[src/rtl/fetch_unit_if.sv]
// Fetch-side bundle: redirect input, instruction-memory request/response, decode handoff.
// Latency: n/a (wires only).
// Backpressure: imem_gnt stalls requests, if_ready stalls the decode handoff.
interface fetch_unit_if #(
  parameter int W = 32
);
  // Redirect from the PC-source mux
  logic         redirect_valid;
  logic [W-1:0] redirect_pc;

  // Instruction memory request/response
  logic         imem_req;
  logic [W-1:0] imem_addr;
  logic         imem_gnt;
  logic         imem_rvalid;
  logic [W-1:0] imem_rdata;

  // Handoff to decode
  logic         if_valid;
  logic         if_ready;
  logic [W-1:0] if_pc;
  logic [W-1:0] if_instr;

  // Fetch unit side
  modport master (
    input  redirect_valid, redirect_pc,
    input  imem_gnt, imem_rvalid, imem_rdata,
    input  if_ready,
    output imem_req, imem_addr,
    output if_valid, if_pc, if_instr
  );

  // Environment side (memory, decode, redirect source)
  modport slave (
    output redirect_valid, redirect_pc,
    output imem_gnt, imem_rvalid, imem_rdata,
    output if_ready,
    input  imem_req, imem_addr,
    input  if_valid, if_pc, if_instr
  );
endinterface

[src/rtl/fetch_unit.sv]
// Instruction fetch: one outstanding imem request, one-entry holding slot toward decode.
// Latency: request -> if_valid is gnt cycle + rvalid cycle; 3 cycles/instr at zero-latency memory.
// Backpressure: if_ready low holds the slot and blocks new requests; imem_gnt low holds the request.
module fetch_unit #(
  parameter int           W        = 32,
  parameter logic [W-1:0] RESET_PC = '0
) (
  input  logic          clk,
  input  logic          rst,
  fetch_unit_if.master  bus
);

  localparam logic [W-1:0] PC_STEP = W'(4);

  // REQ : request driven, waiting for grant
  // WAIT: granted, waiting for the response we want
  // HOLD: instruction presented to decode
  // DROP: granted, but the response belongs to a stale path and is thrown away
  typedef enum logic [1:0] {
    ST_REQ  = 2'd0,
    ST_WAIT = 2'd1,
    ST_HOLD = 2'd2,
    ST_DROP = 2'd3
  } state_e;

  state_e       state_q, state_d;
  logic [W-1:0] pc_q, pc_d;
  logic [W-1:0] if_pc_q, if_pc_d;
  logic [W-1:0] if_instr_q, if_instr_d;

  // Redirect targets are word aligned regardless of what the mux sends.
  logic [W-1:0] redirect_tgt;
  assign redirect_tgt = {bus.redirect_pc[W-1:2], 2'b00};

  // State and datapath registers; reset wins over everything else.
  always_ff @(posedge clk) begin
    if (rst) begin
      state_q    <= ST_REQ;
      pc_q       <= RESET_PC;
      if_pc_q    <= '0;
      if_instr_q <= '0;
    end else begin
      state_q    <= state_d;
      pc_q       <= pc_d;
      if_pc_q    <= if_pc_d;
      if_instr_q <= if_instr_d;
    end
  end

  // Next-state and pc update; redirect takes precedence over the sequential pc+4.
  always_comb begin
    state_d    = state_q;
    pc_d       = pc_q;
    if_pc_d    = if_pc_q;
    if_instr_d = if_instr_q;

    unique case (state_q)
      ST_REQ: begin
        if (bus.redirect_valid) begin
          pc_d = redirect_tgt;
          // A grant this cycle means the old address is already in flight.
          state_d = bus.imem_gnt ? ST_DROP : ST_REQ;
        end else if (bus.imem_gnt) begin
          state_d = ST_WAIT;
        end
      end

      ST_WAIT: begin
        if (bus.redirect_valid) begin
          pc_d = redirect_tgt;
          // Data arriving with the redirect is stale; otherwise drain it later.
          state_d = bus.imem_rvalid ? ST_REQ : ST_DROP;
        end else if (bus.imem_rvalid) begin
          if_pc_d    = pc_q;
          if_instr_d = bus.imem_rdata;
          pc_d       = pc_q + PC_STEP;
          state_d    = ST_HOLD;
        end
      end

      ST_HOLD: begin
        if (bus.redirect_valid) begin
          pc_d    = redirect_tgt;
          state_d = ST_REQ;
        end else if (bus.if_ready) begin
          state_d = ST_REQ;
        end
      end

      ST_DROP: begin
        if (bus.redirect_valid) begin
          // Still owe the memory one response; just retarget the pc.
          pc_d = redirect_tgt;
        end else if (bus.imem_rvalid) begin
          state_d = ST_REQ;
        end
      end

      default: begin
        state_d = ST_REQ;
      end
    endcase
  end

  // Outputs are gated by rst so nothing is requested or presented while in reset.
  assign bus.imem_req  = (state_q == ST_REQ) && !rst;
  assign bus.imem_addr = pc_q;
  assign bus.if_valid  = (state_q == ST_HOLD) && !rst;
  assign bus.if_pc     = if_pc_q;
  assign bus.if_instr  = if_instr_q;

endmodule

[src/flat_wrapper.sv]
// flat-port wrapper written by rule: the top's interface ports become plain ports
module fetch_unit_flat 
#(
  parameter int           W        = 32,
  parameter logic [W-1:0] RESET_PC = '0
)
  (clk, rst, bus_redirect_valid, bus_redirect_pc, bus_imem_gnt, bus_imem_rvalid, bus_imem_rdata, bus_if_ready, bus_imem_req, bus_imem_addr, bus_if_valid, bus_if_pc, bus_if_instr);
  fetch_unit_if #(.W(W)) bus_i ();
  input  logic clk;
  input  logic rst;
  input wire logic [$bits(bus_i.redirect_valid)-1:0] bus_redirect_valid;
  input wire logic [$bits(bus_i.redirect_pc)-1:0] bus_redirect_pc;
  input wire logic [$bits(bus_i.imem_gnt)-1:0] bus_imem_gnt;
  input wire logic [$bits(bus_i.imem_rvalid)-1:0] bus_imem_rvalid;
  input wire logic [$bits(bus_i.imem_rdata)-1:0] bus_imem_rdata;
  input wire logic [$bits(bus_i.if_ready)-1:0] bus_if_ready;
  output wire logic [$bits(bus_i.imem_req)-1:0] bus_imem_req;
  output wire logic [$bits(bus_i.imem_addr)-1:0] bus_imem_addr;
  output wire logic [$bits(bus_i.if_valid)-1:0] bus_if_valid;
  output wire logic [$bits(bus_i.if_pc)-1:0] bus_if_pc;
  output wire logic [$bits(bus_i.if_instr)-1:0] bus_if_instr;
  assign bus_i.redirect_valid = bus_redirect_valid;
  assign bus_i.redirect_pc = bus_redirect_pc;
  assign bus_i.imem_gnt = bus_imem_gnt;
  assign bus_i.imem_rvalid = bus_imem_rvalid;
  assign bus_i.imem_rdata = bus_imem_rdata;
  assign bus_i.if_ready = bus_if_ready;
  assign bus_imem_req = bus_i.imem_req;
  assign bus_imem_addr = bus_i.imem_addr;
  assign bus_if_valid = bus_i.if_valid;
  assign bus_if_pc = bus_i.if_pc;
  assign bus_if_instr = bus_i.if_instr;
  fetch_unit #(.W(W), .RESET_PC(RESET_PC)) u_core (.clk(clk), .rst(rst), .bus(bus_i));
endmodule
[config.mk]
export PLATFORM = asap7
export DESIGN_NAME = fetch_unit_flat
export DESIGN_NICKNAME = d
export VERILOG_FILES = /design/src/rtl/fetch_unit_if.sv /design/src/rtl/fetch_unit.sv /design/src/flat_wrapper.sv
export SDC_FILE = /design/constraint.sdc
export NUM_CORES = 1
export LEC_CHECK = 0
export ABC_AREA = 0
export BUFFER_PORTS_ARGS = -buffer_cell BUFx4_ASAP7_75t_R
export CAP_MARGIN = 20
export CORE_ASPECT_RATIO = 0.5
export CORE_MARGIN = 1.2
export CORE_UTILIZATION = 40
export CORNER = TC
export CTS_CLUSTER_SIZE = 14
export DETAILED_ROUTE_END_ITERATION = 16
export PLACE_DENSITY = 0.75
export SLEW_MARGIN = 40
export SYNTH_ARGS = -nofsm -noshare
export SYNTH_HDL_FRONTEND = slang
export SYNTH_SLANG_ARGS = --single-unit
[constraint.sdc]
# times in ps, capacitances in fF
create_clock -name clk -period 390 [get_ports clk]
set_input_delay 39 -clock clk [delete_from_list [all_inputs] [get_ports clk]]
set_output_delay 39 -clock clk [all_outputs]
set_load 2 [all_outputs]
==> flow_metrics.env, run 1 <==
export IMPL_grt_setup_unrepaired="no"
export IMPL_drt_wirelength_per_cell_um=2.221
export IMPL_cts_sinks=94
export IMPL_grt_total_usage_pct=8.392
export IMPL_internal_power_uw=484.7
export IMPL_grt_max_degree=52
export IMPL_synth_common_cells="102 x INVx1_ASAP7_75t_R, 94 x DFFHQNx1_ASAP7_75t_R, 81 x OA211x2_ASAP7_75t_R, 53 x BUFx2_ASAP7_75t_R, 51 x OR3x1_ASAP7_75t_R"
export IMPL_setup_violations=0
export IMPL_synthesis_yosys_warnings=1
export IMPL_post_synth_top_area_fraction_pct=39.08
export IMPL_place_port_buffers=161
export IMPL_detail_route_wirelength_um=1746
export IMPL_cp_end_kind="flop"
export IMPL_postSynthRegisterBits=94
export IMPL_insertion_delay_of_the_later_clocked_pin_in_the_worst_skew_pair_ps=67
export IMPL_cts_buffer_depth=2
export IMPL_seq_area_frac_synth_pct=39.08
export IMPL_tritoncts="done"
export IMPL_report_final_slew_viol_count=0
export IMPL_achievable_frequency_mhz=2858
export IMPL_floorplan_die_height_um=11.76
export IMPL_antenna_violating_nets_post_route=0
export IMPL_worst_setup_path_start_kind="flop"
export IMPL_final_setup_skew_ps=5.293
export IMPL_critical_path_arrival_ps=412
export IMPL_rows=34
export IMPL_top_level_pins=168
export IMPL_detailed_place_hpwl_um=1264
export IMPL_layout_worst_path_cycle_share_pct=89.73
export IMPL_root_buffer="BUFx4_ASAP7_75t_R"
export IMPL_syn_avg_cell_area_sq_um=0.1216
export IMPL_min_from="rst"
export IMPL_timing_setup_tns_ps=0
export IMPL_synth_area_sq_um=70.14
export IMPL_clkTransAtPathRegs_ps=30
export IMPL_period_needed_ps=349.9
export IMPL_gp_congestion=0.5562
export IMPL_wl_m2_um=674
export IMPL_min_delay_path_class="primary input to flop"
export IMPL_drt_iter0_markers=150
export IMPL_diodes=0
export IMPL_critPathMaxFanout=7
export IMPL_tritoncts_num_buffers=9
export IMPL_status="completed"
export IMPL_post_route_cells_drive_above_1_share_pct=45.40
export IMPL_route_detailed_vias_per_inst=7.406
export IMPL_slew_at_the_pin_closest_to_its_max_slew_limit_ps=137.7
export IMPL_ir_drop_mv=2.560
export IMPL_net_switching_power_of_the_design_uw=181.9
export IMPL_htree_num_levels=3
export IMPL_finalHoldViolCount=0
export IMPL_p_seq_share_pct=48.4
export IMPL_wl_m3_um=792
export IMPL_postSynthCellCount=577
export IMPL_die_x_um=21.13
export IMPL_swShare_pct=27.29
export IMPL_global_route_total_overflow=0
export IMPL_yosys_area_top_type="DFFHQNx1_ASAP7_75t_R"
export IMPL_design_area_sq_um=88.19
export IMPL_power_clock_fraction_pct=30.0
export IMPL_start_util_pct=40.90
export IMPL_max_slew_margin_rel_pct=56.97
export IMPL_asyncSetResetFlopFracSynth_pct=0
export IMPL_yosys_cell_count_top_type="INVx1_ASAP7_75t_R"
export IMPL_cts_setup_buffers=0
export IMPL_drt_pass1_iterations=4
export IMPL_synth_cell_type_count=30
export IMPL_power_leakage_nw=88.77
export IMPL_routed_top_layer="M5"
export IMPL_power_density_nw_per_um2=7560
export IMPL_post_dp_cell_area_sq_um=85.92
export IMPL_first_global_vias=5431
export IMPL_route_detailed_drc=0
export IMPL_holdBufCountCts=1
export IMPL_layout_core_utilization_pct=51.42
export IMPL_wire_length_of_the_first_global_routing_pass_um=2723
export IMPL_net_total_in_the_final_layout=784
export IMPL_m4WireLength_um=158
export IMPL_synth_flop_cell="DFFHQNx1_ASAP7_75t_R"
export IMPL_core_region_area_sq_um=171.5
export IMPL_power_share_combinational_pct=21.7
export IMPL_critPathLaunch="u_core.bus.imem_addr[5]$_SDFFE_PP0P_"
export IMPL_worstSetupPathType="flop to flop"
export IMPL_post_cts_resized=0
export IMPL_design_die_area_sq_um=248.5
export IMPL_synthToLayoutAreaGrowth_pct=25.73
export IMPL_worst_r2r_startpoint="u_core.bus.imem_addr[5]$_SDFFE_PP0P_"
export IMPL_netlist_top_cells_area="DFFHQNx1_ASAP7_75t_R 39%, OA211x2_ASAP7_75t_R 13%, INVx1_ASAP7_75t_R 6.4%, OR3x1_ASAP7_75t_R 6.4%, BUFx2_ASAP7_75t_R 5.5%"
export IMPL_crit_required_ps=452
export IMPL_vias=5821
export IMPL_cap_viol_max_count=0
export IMPL_fillCellCount=900
## critical path, cell delays in order (launching register included)
cell and delay [ps]:
DFFHQNx1_ASAP7_75t_R 70, OR5x1_ASAP7_75t_R 59, BUFx3_ASAP7_75t_R 30, OR4x1_ASAP7_75t_R 61, OR4x1_ASAP7_75t_R 55, OR3x1_ASAP7_75t_R 32, OA211x2_ASAP7_75t_R 37
## flip-flops by register name (all words and copies together), names as in the netlist
name,count
u_core.bus.if_instr,32
u_core.bus.if_pc,30
u_core.bus.imem_addr,30
u_core.state_q,2
## per-stage QoR
stage / total power [mW] / instances / hold WS [ps] / setup WS [ps]
5_1_grt: 0.6848 / 786 / 0.3864 / 35.08
2_1_floorplan: 0.4244 / 580 / 33.71 / 48.39
3_5_place_dp: 0.4791 / 769 / 63.11 / 49.89
4_1_cts: 0.6697 / 785 / 0.4273 / 44.08
6_report: 0.6667 / 786 / 4.390 / 40.07
3_3_place_gp: 0.4780 / 769 / 62.76 / 52.64
## worst paths after layout
check / end / slack [ps] / cells after the start
min reg2reg: u_core.bus.if_instr[15]$_SDFFE_PP0P_ / 75 / 2
min: u_core.bus.imem_addr[11]$_SDFFE_PP0P_ / 4 / 3
max: u_core.bus.imem_addr[13]$_SDFFE_PP0P_ / 40 / 6
max reg2reg: u_core.bus.imem_addr[13]$_SDFFE_PP0P_ / 40 / 6
## kinds of logic (layout without fill, tap and decap cells)
family	count (synthesis)	in the layout	share of synthesized area, %
simple gates	163	163	21.60
compound gates	157	157	25.84
buf+inv	157	295	12.28
flops	94	94	39.08
xor+xnor	5	5	1.143
other cells	1	4	0.06236
## placed cells by master (no fill, tap or decap), drive strengths merged
master	netlist	routed
BUF	55	190
INV	102	105
DFFHQN	94	94
OA211	81	81
OR3	51	51
NAND2	38	38
AO21	26	26
OA21	23	23
OR4	18	18
AND3	16	16
OR2	9	9
AND2	9	9
OR5	8	8
OAI21	6	6
XNOR2	5	5
NOR2	5	5
AOI21	5	5
OA31	4	4
AOI211	4	4
TIELO	1	4
AND4	3	3
NOR3	3	3
OAI22	3	3
AO22	2	2
AND5	2	2
NAND3	1	1
AO32	1	1
AO31	1	1
AO221	1	1
## metal layers
layer	GRT usage, %	vias up
M4	3.258	124
M2	18.49	3050
M7	0	-
M6	0	0
M5	3.075	0
M3	16.19	403
M1	-	2244
## power by group through the flow
| stage | combinational [mW] | sequential (mW) | clock (mW) |
|---|---|---|---|
| 2_1_floorplan | 0.0957 | 0.329 | 0 |
| 4_1_cts | 0.145 | 0.322 | 0.202 |
| 3_3_place_gp | 0.143 | 0.335 | 0 |
| 6_report | 0.144 | 0.323 | 0.200 |
| 5_1_grt | 0.151 | 0.324 | 0.210 |
| 3_5_place_dp | 0.144 | 0.335 | 0 |
## area by class of cell
class / instances / area (sq um) / area share, %
repair buffers: 178 / 17.95 / 20.35
tie cells: 4 / 0.1750 / 0.1984
clock buffers: 12 / 1.866 / 2.116
clock inverters: 3 / 0.2624 / 0.2976
flip-flops and latches: 94 / 27.41 / 31.08
multi-input cells: 325 / 34.07 / 38.63
inverters: 102 / 4.476 / 5.075
well taps: 68 / 1.983 / 2.248
Power figures use the tool's default switching activity.
==> run 2: changes to the inputs <==
--- a/config.mk
+++ b/config.mk
@@ -15,6 +15,7 @@
 export CTS_CLUSTER_SIZE = 14
 export DETAILED_ROUTE_END_ITERATION = 16
 export PLACE_DENSITY = 0.75
+export SETUP_SLACK_MARGIN = 5.0
 export SLEW_MARGIN = 40
 export SYNTH_ARGS = -nofsm -noshare
 export SYNTH_HDL_FRONTEND = slang
==> constraint.sdc (replaced) <==
# times in ps, capacitances in fF
create_clock -name clk -period 390 [get_ports clk]
set_input_delay 39 -clock clk [delete_from_list [all_inputs] [get_ports clk]]
set_output_delay 39 -clock clk [all_outputs]
set_load 5 [all_outputs]
==> run 2 against run 1 <==
Net effect: core utilization up 0.12 points; routed wire length is 0.52% lower; final cell count increased by 0.38%; register-to-register slack better by 2 ps; clock skew fell by 0.22 ps; count of clock-buffer cells in the layout is 2 lower; maximum frequency is 0.63% higher; die area stayed put; highest routed layer unchanged.
==> flow_metrics.env, run 2 (synthesized netlist as in run 1, its figures left out) <==
export IMPL_ir_drop_mv=2.283
export IMPL_period_needed_ps=347.8
export IMPL_layout_common_cells="170 x BUFx4_ASAP7_75t_R, 101 x INVx1_ASAP7_75t_R, 94 x DFFHQNx1_ASAP7_75t_R"
export IMPL_root_buffer="BUFx4_ASAP7_75t_R"
export IMPL_top_level_pins=168
export IMPL_setup_violations=0
export IMPL_gp_congestion=0.5593
export IMPL_route_detailed_drc=0
export IMPL_min_delay_path_class="primary input to flop"
export IMPL_routed_top_layer="M5"
export IMPL_net_switching_power_of_the_design_uw=211.4
export IMPL_largest_reg_flops=32
export IMPL_drt_wirelength_per_cell_um=2.202
export IMPL_critical_path_arrival_ps=413
export IMPL_place_port_buffers=161
export IMPL_post_route_cells_drive_above_1_share_pct=45.63
export IMPL_internal_power_uw=463.2
export IMPL_status="completed"
export IMPL_detailed_place_hpwl_um=1270
export IMPL_grt_max_degree=51
export IMPL_timing_setup_tns_ps=0
export IMPL_clkTransAtPathRegs_ps=33
export IMPL_drt_iter0_markers=127
export IMPL_cap_viol_max_count=0
export IMPL_power_leakage_nw=88.71
export IMPL_critPathMaxFanout=11
export IMPL_net_total_in_the_final_layout=786
export IMPL_cp_end_kind="flop"
export IMPL_grt_total_usage_pct=8.398
export IMPL_floorplan_die_height_um=11.76
export IMPL_worst_setup_path_start_kind="flop"
export IMPL_critical_path_top_cell_by_count="OR5x1_ASAP7_75t_R"
export IMPL_cts_sinks=94
export IMPL_wl_m2_um=651
export IMPL_die_x_um=21.13
export IMPL_cts_buffer_depth=2
export IMPL_p_seq_share_pct=47.7
export IMPL_detail_route_wirelength_um=1737
export IMPL_critPathSlowestCell="OR5x1_ASAP7_75t_R"
export IMPL_power_share_combinational_pct=24.5
export IMPL_vias=5740
export IMPL_max_slew_margin_rel_pct=60.85
export IMPL_slowest_delay_ps=87
export IMPL_design_die_area_sq_um=248.5
export IMPL_antenna_violating_nets_post_route=0
export IMPL_tritoncts="done"
export IMPL_drt_pass1_iterations=4
export IMPL_report_final_slew_viol_count=0
export IMPL_global_route_total_overflow=0
export IMPL_insertion_delay_of_the_later_clocked_pin_in_the_worst_skew_pair_ps=67
export IMPL_cts_setup_buffers=0
export IMPL_path_buf_inv=0
export IMPL_critical_path_cell_chain="OR5x1, OR5x1, OR5x1, OA211x2, OA31x2"
export IMPL_leading_cell_type_in_the_layout_fill_and_taps_excluded="BUFx4_ASAP7_75t_R"
export IMPL_power_density_nw_per_um2=7632
export IMPL_crit_required_ps=455
export IMPL_synthToLayoutAreaGrowth_pct=26.02
export IMPL_layout_worst_path_cycle_share_pct=89.17
export IMPL_achievable_frequency_mhz=2876
export IMPL_core_region_area_sq_um=171.5
export IMPL_worstSetupPathType="flop to flop"
export IMPL_wire_length_of_the_first_global_routing_pass_um=2741
export IMPL_totalPowerFinal_uw=674.6
export IMPL_power_clock_fraction_pct=27.8
export IMPL_diodes=0
export IMPL_rows=34
export IMPL_route_detailed_vias_per_inst=7.275
export IMPL_m4WireLength_um=163
export IMPL_finalHoldViolCount=0
export IMPL_htree_num_levels=3
export IMPL_swShare_pct=31.33
export IMPL_tritoncts_num_buffers=9
export IMPL_wl_m3_um=808
export IMPL_final_setup_skew_ps=5.071
export IMPL_grt_setup_unrepaired="no"
export IMPL_first_global_vias=5433
export IMPL_slew_at_the_pin_closest_to_its_max_slew_limit_ps=125.3
export IMPL_start_util_pct=40.90
export IMPL_critical_path_top_delay_family="simple AND/OR/NAND/NOR gates"
==> run 2: changes by cell type in the layout (fill, tap and decap cells not counted), sizes merged <==
cell / change
INV: +2
CKINVDC: +1
==> run 2: worst reg2reg max path, stage delays in order (launching register included) <==
cell and delay (ps):
DFFHQNx1_ASAP7_75t_R 74, OR5x1_ASAP7_75t_R 57, OR5x1_ASAP7_75t_R 87, OR5x1_ASAP7_75t_R 64, OA211x2_ASAP7_75t_R 40, OA31x2_ASAP7_75t_R 24
==> run 2: per-layer routing <==
layer	up-vias	GRT usage, %
M1	2249	-
M2	2961	18.16
M3	396	16.72
M4	134	3.104
M5	0	2.957
M6	0	0
M7	-	0
==> run 2: power by group through the flow <==
stage | logic [mW] | registers [mW] | clock network [mW]
3_3_place_gp | 0.164 | 0.334 | 0
5_1_grt | 0.173 | 0.323 | 0.197
2_1_floorplan | 0.116 | 0.329 | 0
6_report | 0.165 | 0.322 | 0.187
3_5_place_dp | 0.165 | 0.334 | 0
4_1_cts | 0.166 | 0.322 | 0.189
==> run 2: area by class of cell <==
type                    instances  area, sq um
clock buffers                  10        1.356
well taps                      68        1.983
tie cells                       4       0.1750
fillers                       908        83.12
flip-flops and latches         94        27.41
clock inverters                 6       0.8165
inverters                     102        4.476
repair buffers                180        18.11
multi-input cells             325        34.07
==> run 2: worst paths after layout <==
path	start	end	slack, ps	depth (start not counted)
max	u_core.bus.imem_addr[3]$_SDFFE_PP0P_	u_core.bus.imem_addr[22]$_SDFFE_PP0P_	42	5
min	bus_redirect_pc[5]	u_core.bus.imem_addr[5]$_SDFFE_PP0P_	7	3
max reg2reg	u_core.bus.imem_addr[3]$_SDFFE_PP0P_	u_core.bus.imem_addr[22]$_SDFFE_PP0P_	42	5
min reg2reg	u_core.bus.if_instr[26]$_SDFFE_PP0P_	u_core.bus.if_instr[26]$_SDFFE_PP0P_	75	2
==> run 2: stage by stage <==
step	std cells	worst slack (ps)	hold WS [ps]	area (sq um)	util, %
4_1_cts	788	46.28	0.9212	88.33	51.50
3_3_place_gp	770	50.61	63.12	86.01	50.14
5_1_grt	789	36.69	6.022	88.40	51.54
6_report	789	42.25	7.139	88.40	51.54
2_1_floorplan	580	48.39	33.71	70.28	-
3_5_place_dp	770	48.79	63.03	86.01	50.14
==> run 2: what timing repair did <==
| item | 4_1_cts | 5_1_grt |
|---|---|---|
| endpoints found under the hold margin | 3 | 1 |
| hold buffers | 2 | 1 |
| gates resized for setup | 0 | 0 |
| setup endpoints to repair | 0 | 0 |
